$ cat src/rtl/lstm_pkg.sv
// lstm_pkg: fixed-point constants plus saturation and hard-activation helpers
// shared by the streaming LSTM cell.
package lstm_pkg;
   localparam int Q_FRAC = 8;
   localparam int ONE = 1 << Q_FRAC;
   localparam int HALF = 1 << (Q_FRAC - 1);
   typedef logic signed [47:0] wide_t;

   function automatic wide_t sat(input wide_t x, input int dw);
      wide_t hi, lo;
      hi = (wide_t'(1) <<< (dw - 1)) - wide_t'(1);
      lo = -(wide_t'(1) <<< (dw - 1));
      return (x > hi) ? hi : (x < lo) ? lo : x;
   endfunction

   function automatic wide_t htanh(input wide_t x, input int fb);
      wide_t one;
      one = wide_t'(1) <<< fb;
      return (x > one) ? one : (x < -one) ? -one : x;
   endfunction

   function automatic wide_t hsig(input wide_t x, input int fb);
      wide_t one, y;
      one = wide_t'(1) <<< fb;
      y = (x >>> 2) + (one >>> 1);
      return (y > one) ? one : (y < wide_t'(0)) ? wide_t'(0) : y;
   endfunction
endpackage

$ cat src/rtl/lstm_act.sv
// lstm_act: combinational hard-sigmoid (SIG=1) or hard-tanh (SIG=0) on one gate.
module lstm_act
   import lstm_pkg::*;
#(
   parameter int DATA_WIDTH = 16,
   parameter int FRAC_BITS = 8,
   parameter bit SIG = 1'b1
)(
   input  logic [DATA_WIDTH-1:0] z,
   output logic [DATA_WIDTH-1:0] a
);
   wide_t x;
   always_comb begin
      x = wide_t'($signed(z));
      a = DATA_WIDTH'(SIG ? hsig(x, FRAC_BITS) : htanh(x, FRAC_BITS));
   end
endmodule

$ cat src/rtl/lstm_cell_stream.sv
// lstm_cell_stream: 3-stage streaming fixed-point LSTM cell; one hidden element
// per beat, cell state kept per element across timesteps.
module lstm_cell_stream
   import lstm_pkg::*;
#(
   parameter int DATA_WIDTH = 16,
   parameter int FRAC_BITS = 8,
   parameter int HIDDEN_SIZE = 16,
   parameter int IDX_W = (HIDDEN_SIZE > 1) ? $clog2(HIDDEN_SIZE) : 1
)(
   input  logic                  clk,
   input  logic                  rst,
   input  logic                  in_valid,
   output logic                  in_ready,
   input  logic [DATA_WIDTH-1:0] in_zi,
   input  logic [DATA_WIDTH-1:0] in_zf,
   input  logic [DATA_WIDTH-1:0] in_zg,
   input  logic [DATA_WIDTH-1:0] in_zo,
   input  logic                  in_seq_start,
   output logic                  out_valid,
   input  logic                  out_ready,
   output logic [DATA_WIDTH-1:0] out_h,
   output logic [DATA_WIDTH-1:0] out_c,
   output logic [IDX_W-1:0]      out_idx,
   output logic                  out_last
);
   localparam logic [IDX_W-1:0] LAST_IDX = IDX_W'(HIDDEN_SIZE - 1);

   logic en, accept, wr, seq_flag, seq_cur;
   logic [IDX_W-1:0] idx, s1_idx, s2_idx;
   logic [DATA_WIDTH-1:0] act_i, act_f, act_g, act_o;
   logic s1_valid, s1_last, s2_valid, s2_last;
   logic signed [DATA_WIDTH-1:0] s1_i, s1_f, s1_g, s1_o, s1_cp, s2_o, s2_c;
   logic signed [DATA_WIDTH-1:0] c_prev, c_new, h_new;
   logic signed [DATA_WIDTH-1:0] mem [HIDDEN_SIZE];

   assign en = !(out_valid && !out_ready);
   assign in_ready = en;
   assign accept = in_valid && en;
   assign wr = en && s1_valid;
   // the seq flag for the beat at index 0 comes straight from the input
   assign seq_cur = (idx == '0) ? in_seq_start : seq_flag;

   lstm_act #(.DATA_WIDTH(DATA_WIDTH), .FRAC_BITS(FRAC_BITS), .SIG(1'b1)) u_i (.z(in_zi), .a(act_i));
   lstm_act #(.DATA_WIDTH(DATA_WIDTH), .FRAC_BITS(FRAC_BITS), .SIG(1'b1)) u_f (.z(in_zf), .a(act_f));
   lstm_act #(.DATA_WIDTH(DATA_WIDTH), .FRAC_BITS(FRAC_BITS), .SIG(1'b0)) u_g (.z(in_zg), .a(act_g));
   lstm_act #(.DATA_WIDTH(DATA_WIDTH), .FRAC_BITS(FRAC_BITS), .SIG(1'b1)) u_o (.z(in_zo), .a(act_o));

   always_comb begin
      c_new = DATA_WIDTH'(sat(((wide_t'(s1_f) * wide_t'(s1_cp)) >>> FRAC_BITS)
                            + ((wide_t'(s1_i) * wide_t'(s1_g)) >>> FRAC_BITS), DATA_WIDTH));
      h_new = DATA_WIDTH'(sat((wide_t'(s2_o) * htanh(wide_t'(s2_c), FRAC_BITS)) >>> FRAC_BITS, DATA_WIDTH));
      // bypass the memory when the element is being written back this very cycle
      c_prev = seq_cur ? '0 : (wr && s1_idx == idx) ? c_new : mem[idx];
   end

   always_ff @(posedge clk or posedge rst) begin
      if (rst) begin
         idx <= '0;
         seq_flag <= 1'b0;
         s1_valid <= 1'b0;
         s1_idx <= '0;
         s1_last <= 1'b0;
         s1_i <= '0;
         s1_f <= '0;
         s1_g <= '0;
         s1_o <= '0;
         s1_cp <= '0;
         s2_valid <= 1'b0;
         s2_idx <= '0;
         s2_last <= 1'b0;
         s2_o <= '0;
         s2_c <= '0;
         out_valid <= 1'b0;
         out_idx <= '0;
         out_last <= 1'b0;
         out_h <= '0;
         out_c <= '0;
      end else if (en) begin
         if (accept) begin
            idx <= (idx == LAST_IDX) ? '0 : idx + 1'b1;
            if (idx == '0) seq_flag <= in_seq_start;
         end
         s1_valid <= in_valid;
         s1_idx <= idx;
         s1_last <= idx == LAST_IDX;
         s1_i <= act_i;
         s1_f <= act_f;
         s1_g <= act_g;
         s1_o <= act_o;
         s1_cp <= c_prev;
         s2_valid <= s1_valid;
         s2_idx <= s1_idx;
         s2_last <= s1_last;
         s2_o <= s1_o;
         s2_c <= c_new;
         out_valid <= s2_valid;
         out_idx <= s2_idx;
         out_last <= s2_last && s2_valid;
         out_h <= h_new;
         out_c <= s2_c;
      end
   end

   always_ff @(posedge clk) begin
      if (wr) mem[s1_idx] <= c_new;
   end
endmodule

$ cat config.mk
export PLATFORM = asap7
export DESIGN_NAME = lstm_cell_stream
export DESIGN_NICKNAME = d
export VERILOG_FILES = /design/src/rtl/lstm_pkg.sv /design/src/rtl/lstm_act.sv /design/src/rtl/lstm_cell_stream.sv
export SDC_FILE = /design/constraint.sdc
export NUM_CORES = 2
export LEC_CHECK = 0
export ABC_CLOCK_PERIOD_IN_PS = 2930
export BUFFER_PORTS_ARGS = -buffer_cell BUFx4_ASAP7_75t_R
export CAP_MARGIN = 0
export CORE_MARGIN = 1.5
export CORE_UTILIZATION = 30
export CORNER = BC
export DETAILED_ROUTE_END_ITERATION = 7
export SLEW_MARGIN = 20
export SYNTH_ARGS = -nofsm -noshare
export SYNTH_HDL_FRONTEND = slang
export SYNTH_SLANG_ARGS = --single-unit
$ cat constraint.sdc
# times in ps, capacitances in fF
create_clock -name clk -period 2930 [get_ports clk]
set_input_delay 0 -clock clk [delete_from_list [all_inputs] [get_ports clk]]
set_output_delay 0 -clock clk [all_outputs]
set_load 2 [all_outputs]
$ cat asap7_excerpts/config.mk
# Some lines of asap7/config.mk
# A value set with ?= is a default, which the design's own settings replace.
export DONT_USE_CELLS          = *x1p*_ASAP7* *xp*_ASAP7*
export DONT_USE_CELLS          += SDF* ICG*
export IO_PLACER_H             ?= M4
export IO_PLACER_V             ?= M5
export PLACE_DENSITY ?= 0.60
export MIN_ROUTING_LAYER       ?= M2
export MIN_CLK_ROUTING_LAYER   ?= M4
export MAX_ROUTING_LAYER       ?= M7
$ cat asap7_excerpts/tech.lef
# Some lines of asap7/lef/asap7_tech_1x_201209.lef
LAYER M2
  TYPE ROUTING ;
  DIRECTION HORIZONTAL ;
  WIDTH 0.018 ;
  PITCH 0.045 0.036 ;
END M2
LAYER M3
  TYPE ROUTING ;
  DIRECTION VERTICAL ;
  PITCH 0.036 ;
  WIDTH 0.018 ;
END M3
LAYER M4
  TYPE ROUTING ;
  DIRECTION HORIZONTAL ;
  PITCH 0.048 ;
  WIDTH 0.024 ;
END M4
LAYER M5
  TYPE ROUTING ;
  DIRECTION VERTICAL ;
  PITCH 0.048 ;
  WIDTH 0.024 ;
END M5
LAYER M6
  TYPE ROUTING ;
  DIRECTION HORIZONTAL ;
  PITCH 0.064 ;
  WIDTH 0.032 ;
END M6
LAYER M7
  TYPE ROUTING ;
  DIRECTION VERTICAL ;
  PITCH 0.064 ;
  WIDTH 0.032 ;
  TYPE ROUTING ;
  DIRECTION VERTICAL ;
END M7
# Some lines of asap7/lef/asap7sc7p5t_28_R_1x_220121a.lef
SITE asap7sc7p5t
  CLASS CORE ;
  SIZE 0.054 BY 0.270 ;
END asap7sc7p5t
$ cat asap7_excerpts/setRC.tcl
# Some lines of asap7/setRC.tcl
# Resistance in kohm and capacitance in fF, per um of wire. Final timing uses extracted values instead.
set_layer_rc -layer M2 -resistance 4.62311E-02 -capacitance 1.84542E-01
set_layer_rc -layer M3 -resistance 3.63251E-02 -capacitance 1.53955E-01
set_layer_rc -layer M4 -resistance 2.03083E-02 -capacitance 1.89434E-01
set_layer_rc -layer M5 -resistance 1.93005E-02 -capacitance 1.71593E-01
set_layer_rc -layer M6 -resistance 1.18619E-02 -capacitance 1.76146E-01
set_layer_rc -layer M7 -resistance 1.25311E-02 -capacitance 1.47030E-01
set_wire_rc -signal -resistance 3.23151E-02 -capacitance 1.73323E-01
set_wire_rc -clock -resistance 5.13971E-02 -capacitance 1.44549E-01
$ cat asap7_excerpts/cells.lib
/* An excerpt, not the whole library; the values are those that the flow read. It holds, for a
   selection of cell families, the type with the most total area after synthesis. It also covers
   part of the worst setup path after layout. Some of that path's arcs have their delay table, in
   full. All files have the units and conditions of the first. Everything else is left out. */
/* asap7/lib/NLDM/asap7sc7p5t_INVBUF_RVT_FF_nldm_220122.lib.gz */
library (asap7sc7p5t_INVBUF_RVT_FF_nldm_211120) {
  delay_model : table_lookup;
  capacitive_load_unit (1,ff);
  leakage_power_unit : "1pW";
  time_unit : "1ps";
  voltage_unit : "1V";
  nom_temperature : 0;
  nom_voltage : 0.77;
  operating_conditions (PVT_0P77V_0C) {
    process : 1;
    temperature : 0;
    voltage : 0.77;
  }
  lu_table_template (delay_template_7x7_x1) {
    variable_1 : input_net_transition;
    variable_2 : total_output_net_capacitance;
  }
  cell (BUFx6f_ASAP7_75t_R) {
    area : 0.1458;
    pin (Y) {
      direction : output;
      function : "A";
      max_capacitance : 184.32;
      timing () {
        related_pin : "A";
        timing_sense : positive_unate;
        timing_type : combinational;
        cell_fall (delay_template_7x7_x1) {
          index_1 ("5, 10, 20, 40, 80, 160, 320");
          index_2 ("2.88, 5.76, 11.52, 23.04, 46.08, 92.16, 184.32");
          values ( \
            "11.6621, 13.293, 16.0337, 20.8956, 30.1405, 48.369, 84.7359", \
            "13.3651, 14.9841, 17.745, 22.5971, 31.841, 50.0699, 86.4332", \
            "16.4406, 18.0847, 20.795, 25.6444, 34.9128, 53.1437, 89.5148", \
            "20.8547, 22.59, 25.426, 30.38, 39.6808, 57.9089, 94.2168", \
            "27.0463, 28.9333, 31.9833, 37.1106, 46.4456, 64.7215, 101.006", \
            "35.7222, 37.8226, 41.1084, 46.4533, 55.8543, 74.0139, 110.301", \
            "48.2373, 50.5824, 54.2681, 60.1279, 69.7688, 87.9994, 124.265" \
          );
        }
      }
    }
    pin (A) {
      direction : input;
      capacitance : 1.33316;
    }
  }
  cell (INVx1_ASAP7_75t_R) {
    area : 0.04374;
    leakage_power () {
      value : 32.6162;
    }
    pin (Y) {
      direction : output;
      function : "!A";
      max_capacitance : 46.08;
    }
    pin (A) {
      direction : input;
      capacitance : 0.683716;
    }
  }
}
/* asap7/lib/NLDM/asap7sc7p5t_OA_RVT_FF_nldm_211120.lib.gz */
library (asap7sc7p5t_OA_RVT_FF_nldm_211120) {
  lu_table_template (delay_template_7x7_x1) {
    variable_1 : input_net_transition;
    variable_2 : total_output_net_capacitance;
  }
  cell (OA31x2_ASAP7_75t_R) {
    area : 0.2187;
    leakage_power () {
      value : 137.086;
    }
    pin (Y) {
      direction : output;
      function : "(A1 * B1) + (A2 * B1) + (A3 * B1)";
      max_capacitance : 92.16;
      timing () {
        related_pin : "A1";
        timing_sense : positive_unate;
        timing_type : combinational;
        cell_fall (delay_template_7x7_x1) {
          index_1 ("5, 10, 20, 40, 80, 160, 320");
          index_2 ("1.44, 2.88, 5.76, 11.52, 23.04, 46.08, 92.16");
          values ( \
            "17.2466, 19.7762, 23.9598, 31.2385, 44.8923, 71.6939, 125.142", \
            "18.1706, 20.693, 24.8834, 32.1738, 45.8317, 72.6422, 126.089", \
            "19.7821, 22.313, 26.4907, 33.7924, 47.4501, 74.2303, 127.674", \
            "22.1453, 24.7553, 28.9957, 36.3615, 50.0199, 76.812, 130.25", \
            "25.3712, 28.1527, 32.5925, 40.1396, 53.9649, 80.9261, 134.337", \
            "29.7904, 32.7458, 37.4639, 45.2702, 59.2165, 86.0547, 139.771", \
            "34.8636, 38.2161, 43.4114, 51.69, 66.1028, 93.2623, 146.582" \
          );
        }
      }
    }
    pin (A1) {
      direction : input;
      capacitance : 0.976859;
    }
    pin (A2) {
      direction : input;
      capacitance : 0.981166;
    }
    pin (A3) {
      direction : input;
      capacitance : 1.15869;
    }
    pin (B1) {
      direction : input;
      capacitance : 0.556164;
    }
  }
}
/* asap7/lib/NLDM/asap7sc7p5t_SIMPLE_RVT_FF_nldm_211120.lib.gz */
library (asap7sc7p5t_SIMPLE_RVT_FF_nldm_250407) {
  cell (FAx1_ASAP7_75t_R) {
    area : 0.20412;
    cell_leakage_power : 145.43;
    leakage_power () {
      value : 145.43;
    }
    pin (CON) {
      direction : output;
      function : "(!A * !B) + (!A * !CI) + (!B * !CI)";
      max_capacitance : 46.08;
    }
    pin (SN) {
      direction : output;
      function : "(A * B * !CI) + (A * !B * CI) + (!A * B * CI) + (!A * !B * !CI)";
      max_capacitance : 46.08;
    }
    pin (A) {
      direction : input;
      capacitance : 2.04328;
    }
    pin (B) {
      direction : input;
      capacitance : 2.24198;
    }
    pin (CI) {
      direction : input;
      capacitance : 1.65129;
    }
  }
  cell (NAND2x1_ASAP7_75t_R) {
    area : 0.08748;
    cell_leakage_power : 73.0228;
    leakage_power () {
      value : 73.0228;
    }
    pin (Y) {
      direction : output;
      function : "(!A) + (!B)";
      max_capacitance : 46.08;
    }
    pin (A) {
      direction : input;
      capacitance : 1.07898;
    }
    pin (B) {
      direction : input;
      capacitance : 1.08055;
    }
  }
}
/* asap7/lib/NLDM/asap7sc7p5t_SEQ_RVT_FF_nldm_220123.lib */
library (asap7sc7p5t_SEQ_RVT_FF_nldm_220123) {
  cell (DFFHQNx1_ASAP7_75t_R) {
    area : 0.2916;
    leakage_power () {
      value : 150.698;
    }
    pin (QN) {
      direction : output;
      function : "IQN";
      max_capacitance : 46.08;
    }
    pin (CLK) {
      direction : input;
      capacitance : 0.52201;
    }
    pin (D) {
      direction : input;
      capacitance : 0.62135;
    }
    ff (IQN,IQNN) {
      clocked_on : "CLK";
      next_state : "!D";
    }
  }
}
### Cells and area after synthesis, for the excerpt's cell types

Instances and area
* DFFHQNx1: count 256, area of all instances 74.650 um^2
* FAx1: count 342, area of all instances 69.809 um^2
* OA31x2: count 283, area of all instances 61.892 um^2
* NAND2x1: count 454, area of all instances 39.716 um^2
* INVx1: count 713, area of all instances 31.187 um^2
* BUFx6f: count 20, area of all instances 2.916 um^2
* types not in the excerpt (45): count 2578, area of all instances 316.240 um^2
* total: count 4646, area of all instances 596.409 um^2

### Cell delays on the worst setup path of the routed design

Extracted parasitics: loads include the wires, and delays are computed at the effective capacitance, not at the whole load.

* path kind: reg2reg
* clock arrival at the launching flip-flop: 71.4 ps

Arcs
* DFFASRHQNx1: arc CLK to QN, edges rise to rise, wire delay to the input 0.0 ps, slew at the input 14.2 ps, load 22.70 fF, cell delay 100.6 ps, output arrival 172.0 ps
* NOR2x1: arc B to Y, edges rise to fall, wire delay to the input 9.4 ps, slew at the input 153.1 ps, load 1.72 fF, cell delay 25.5 ps, output arrival 206.9 ps
* FAx1: arc CI to SN, edges fall to fall, wire delay to the input 0.1 ps, slew at the input 33.5 ps, load 1.06 fF, cell delay 38.6 ps, output arrival 245.5 ps
* INVx1: arc A to Y, edges fall to rise, wire delay to the input 0.1 ps, slew at the input 27.3 ps, load 2.32 fF, cell delay 16.0 ps, output arrival 261.6 ps
* FAx1: arc B to SN, edges rise to fall, wire delay to the input 0.2 ps, slew at the input 20.6 ps, load 8.06 fF, cell delay 116.4 ps, output arrival 378.2 ps
* INVx1: arc A to Y, edges fall to rise, wire delay to the input 1.8 ps, slew at the input 161.4 ps, load 3.86 fF, cell delay 44.8 ps, output arrival 424.8 ps
* AND3x1: arc A to Y, edges rise to rise, wire delay to the input 0.4 ps, slew at the input 58.2 ps, load 3.78 fF, cell delay 35.0 ps, output arrival 460.1 ps
* FAx1: arc B to SN, edges rise to fall, wire delay to the input 0.4 ps, slew at the input 28.2 ps, load 2.28 fF, cell delay 52.2 ps, output arrival 512.8 ps
* XOR2x2: arc A to Y, edges fall to fall, wire delay to the input 0.1 ps, slew at the input 48.8 ps, load 2.39 fF, cell delay 32.2 ps, output arrival 545.1 ps
* FAx1: arc B to CON, edges fall to rise, wire delay to the input 0.2 ps, slew at the input 12.0 ps, load 7.86 fF, cell delay 53.2 ps, output arrival 598.5 ps
* FAx1: arc CON to SN, edges rise to fall, wire delay to the input 0.0 ps, slew at the input 108.0 ps, load 4.88 fF, cell delay 44.1 ps, output arrival 642.6 ps
* AND3x1: arc B to Y, edges fall to fall, wire delay to the input 0.8 ps, slew at the input 99.8 ps, load 0.62 fF, cell delay 25.1 ps, output arrival 668.6 ps
* [12 not listed]
* AND5x2: arc C to Y, edges rise to rise, wire delay to the input 0.3 ps, slew at the input 13.3 ps, load 2.63 fF, cell delay 31.0 ps, output arrival 969.0 ps
* OR5x2: arc C to Y, edges rise to rise, wire delay to the input 0.3 ps, slew at the input 15.8 ps, load 3.77 fF, cell delay 22.9 ps, output arrival 992.3 ps
* AOI211x1: arc A2 to Y, edges rise to fall, wire delay to the input 0.7 ps, slew at the input 16.2 ps, load 2.28 fF, cell delay 21.3 ps, output arrival 1014.2 ps
* OA211x2: arc A1 to Y, edges fall to fall, wire delay to the input 0.2 ps, slew at the input 30.4 ps, load 0.67 fF, cell delay 26.2 ps, output arrival 1040.5 ps
* OR5x2: arc B to Y, edges fall to fall, wire delay to the input 0.1 ps, slew at the input 9.2 ps, load 13.80 fF, cell delay 54.4 ps, output arrival 1095.0 ps
* AO31x2: arc B to Y, edges fall to fall, wire delay to the input 0.4 ps, slew at the input 51.0 ps, load 1.35 fF, cell delay 24.4 ps, output arrival 1119.9 ps
* OA31x2: arc A3 to Y, edges fall to fall, wire delay to the input 0.2 ps, slew at the input 7.7 ps, load 0.74 fF, cell delay 16.0 ps, output arrival 1136.0 ps
* BUFx3: arc A to Y, edges fall to fall, wire delay to the input 0.1 ps, slew at the input 8.5 ps, load 51.84 fF, cell delay 21.5 ps, output arrival 1157.6 ps
* BUFx6f: arc A to Y, edges fall to fall, wire delay to the input 63.5 ps, slew at the input 207.6 ps, load 84.51 fF, cell delay 56.0 ps, output arrival 1277.1 ps
* BUFx6f: arc A to Y, edges fall to fall, wire delay to the input 20.2 ps, slew at the input 108.9 ps, load 119.89 fF, cell delay 44.3 ps, output arrival 1341.5 ps
* BUFx3: arc A to Y, edges fall to fall, wire delay to the input 89.3 ps, slew at the input 287.8 ps, load 64.35 fF, cell delay 82.2 ps, output arrival 1513.1 ps
* OA31x2: arc A1 to Y, edges fall to fall, wire delay to the input 30.6 ps, slew at the input 155.5 ps, load 0.74 fF, cell delay 28.1 ps, output arrival 1571.8 ps

* data arrival time: 1571.9 ps
* required time: 2995.3 ps
* path slack: 1423.4 ps

==> flow_summary_export.csv <==
group,metric,value,unit
run_status,status,"finished clean",
finish,final_common_cell,"INVx1",
clock_tree,cts-root-buf,"BUFx16f",
floorplanning,die_area,2265,um2
finish,final_nets,5368,
setup_path,cp_data_arrival_time,1572,ps
timing,fmax,663.8,MHz
setup_path,cp_data_required_time,2995,ps
floorplanning,ios,108,
timing,drv_slew,0,
finish,diodes,0,
routing,via_per_inst,7.395,
finish,final_cell_mix,"INVx1, NAND2x1, FAx1",
global_routing,grt_pass1_vias,37390,
finish,syn_to_final_growth,6.327,%
setup_path,critPathSlowestCell,"FAx1",
timing,period_minus_slack,1507,ps
timing,skew,15.89,ps
routing,drc,0,
routing,routed_wl,12480,um
logic_synthesis,synthTopCellsByArea,"DFFHQNx1, FAx1, OA31x2",
setup_path,endpoint_kind,"flip-flop",
routing,routedWlPerCell,2.317,um
routing,initialDrtViolationCount,722,
clock_tree,cts.sinks,389,
setup_path,regToRegSetupSlack,1423,ps
finish,drive_gt1_share,35.54,%
routing,vias,39830,
logic_synthesis,synth.avg_cell_area,0.1284,um2
timing,rsz0062_at_grt,"no",
logic_synthesis,synth-async-reset-ratio,34.19,%
place,gp_congestion,0.5616,
hold_path,hp-class,"input port to async pin",
finish,utilization,32.15,%
setup_path,startpoint_type,"flip-flop",
logic_synthesis,yosysUniqueCellTypes,51,
timing,fin_setup_tns,0,ps
place,dp_hpwl,8683,um
clock_tree,post_cts.repair.setup_buffers,0,
logic_synthesis,ys.flop_type,"DFFHQNx1",
floorplanning,die_h,47.59,um
clock_tree,cts_tree,"built",
logic_synthesis,synth_top_area_cell,"DFFHQNx1",
setup_path,critPathKind,"flip-flop to flip-flop",
timing,max_slew_margin,8.309,%
timing,tightest_slew,293.4,ps
timing,setup_viol,0,
global_routing,grt.overflow.total,0,
logic_synthesis,synth_top_area_share,12.52,%
setup_path,critPathMostFrequentCell,"FAx1",
logic_synthesis,ys_seq_area_share,20.97,%
clock_tree,clkSlewWorstSetupHoldPaths,16,ps
floorplanning,initial_utilization,30.23,%
global_routing,grtUsageTotal,6.502,%
routing,ant_nets,0,
logic_synthesis,netlist_area,596.4,um2
logic_synthesis,synth_cells,4646,
setup_path,critPathMaxStageDelay,116,ps
timing,hold_viol,0,
clock_tree,cts_buffers,24,
logic_synthesis,ys_ff_latch,389,
logic_synthesis,ys_warn_count,1,
floorplanning,core_area,1973,um2
clock_tree,htree_levels,1,
flow_run,drv_cap,0,
floorplanning,die_x,47.59,um
floorplanning,rows,164,
timing,finalCritPeriodShare,51.42,%
routing,drt_first_pass_iters,4,
global_routing,grt_pass1_wl,19550,um
setup_path,critPathMaxFanout,101,
clock_tree,clockBufferDepth,3,
place,io_buffers,101,
clock_tree,clk_latency,79,ps
global_routing,grt_max_degree,111,
## layer usage
metal	up-vias	track usage, %	routed length, um
M7	-	0	0
M2	23220	14.91	4800
M3	1528	14.45	6630
M1	14900	-	-
M5	0	0.9490	259
M6	0	0	0
M4	189	0.8719	787
## kinds of logic after synthesis
group	synth area share (%)
AND/OR/NAND/NOR	22.35
buffers and inverters	10.56
AO/OA/AOI/OAI	24.42
adder cells (fa/ha/maj)	13.31
flip-flops	20.97
XOR/XNOR	8.368
other	0.01467
## stage by stage
step	area, um2	cells	worst slack, ps	hold slack (ps)
after CTS	634.1	5386	1514	0.06014
after global placement	598.2	5057	1522	20.22
final	634.1	5386	1423	12.70
after floorplan	605.6	4856	1973	1.948
after detailed placement	598.2	5057	1514	20.35
after global routing	634.1	5386	1416	7.431
## cell type report
cell class                      instances  area (um2)
Clock buffer                           29       11.81
Clock inverter                         15       3.368
Fill cell                            8709        1339
Inverter                              713       31.23
Multi-Input combinational cell       3211       408.3
Sequential cell                       389       125.1
Tap cell                              411       11.98
Tie cell                              212       9.273
Timing Repair Buffer                  406       33.07
## worst max-delay path: cells and delay by family (launching register included)
kind / cells / cell delay (ps)
buffers and inverters: 8 / 292
AOI/OAI and AO/OA: 9 / 212
xor gates and xnor gates: 2 / 54
and+or+nand+nor: 7 / 230
DFF: 1 / 101
adders and majority gates: 8 / 391
## what timing repair did
action                                 CTS  global route
setup endpoints to repair                0             0
hold buffers                           285             0
endpoints found under the hold margin  100             0
gates resized for setup                  0             0
## registers in the layout, indices dropped and copies added, names as in the netlist, 9 cells and up
signal and cells:
s1_o 9, s1_cp 16, s2_c 16, out_h 16
out_c 16, s1_f 9, mem 256, s1_i 9
s2_o 9, s1_g 10
## path summary, 6_finish.rpt
| path | startpoint | endpoint | cells past startpoint |
|---|---|---|---|
| worst max-delay path | s1_f[2]$_DFFE_PP0N_ | mem[15][3]$_DFFE_PP_ | 34 |
| worst min-delay path | rst | s2_c[14]$_DFFE_PP0N_ | 7 |
| worst max register to register | s1_f[2]$_DFFE_PP0N_ | mem[15][3]$_DFFE_PP_ | 34 |
| worst min register to register | s1_last$_DFFE_PP0N_ | s2_last$_DFFE_PP0N_ | 1 |
| max in group asynchronous | rst | s1_i[3]$_DFFE_PP0N_ | 7 |
| min in group clk | in_zg[8] | s1_g[8]$_DFFE_PP0N_ | 7 |
## cells in the mapped netlist, drive strengths merged, types with 70 or more instances
master and instances:
AO21 148, OA21 208, FA 342, NOR2 312
OA211 120, OA31 283, XOR2 115, NAND2 454
INV 713, AND3 92, DFFHQN 256, DFFASRHQN 133
XNOR2 196, OR3 181, MAJ 73, AND2 146
OAI21 70, BUF 331, OR4 74, OR2 130
Power is left out: the tool's default activity adds up to more than one toggle a clock period on the data nets, which glitch-free logic cannot reach.
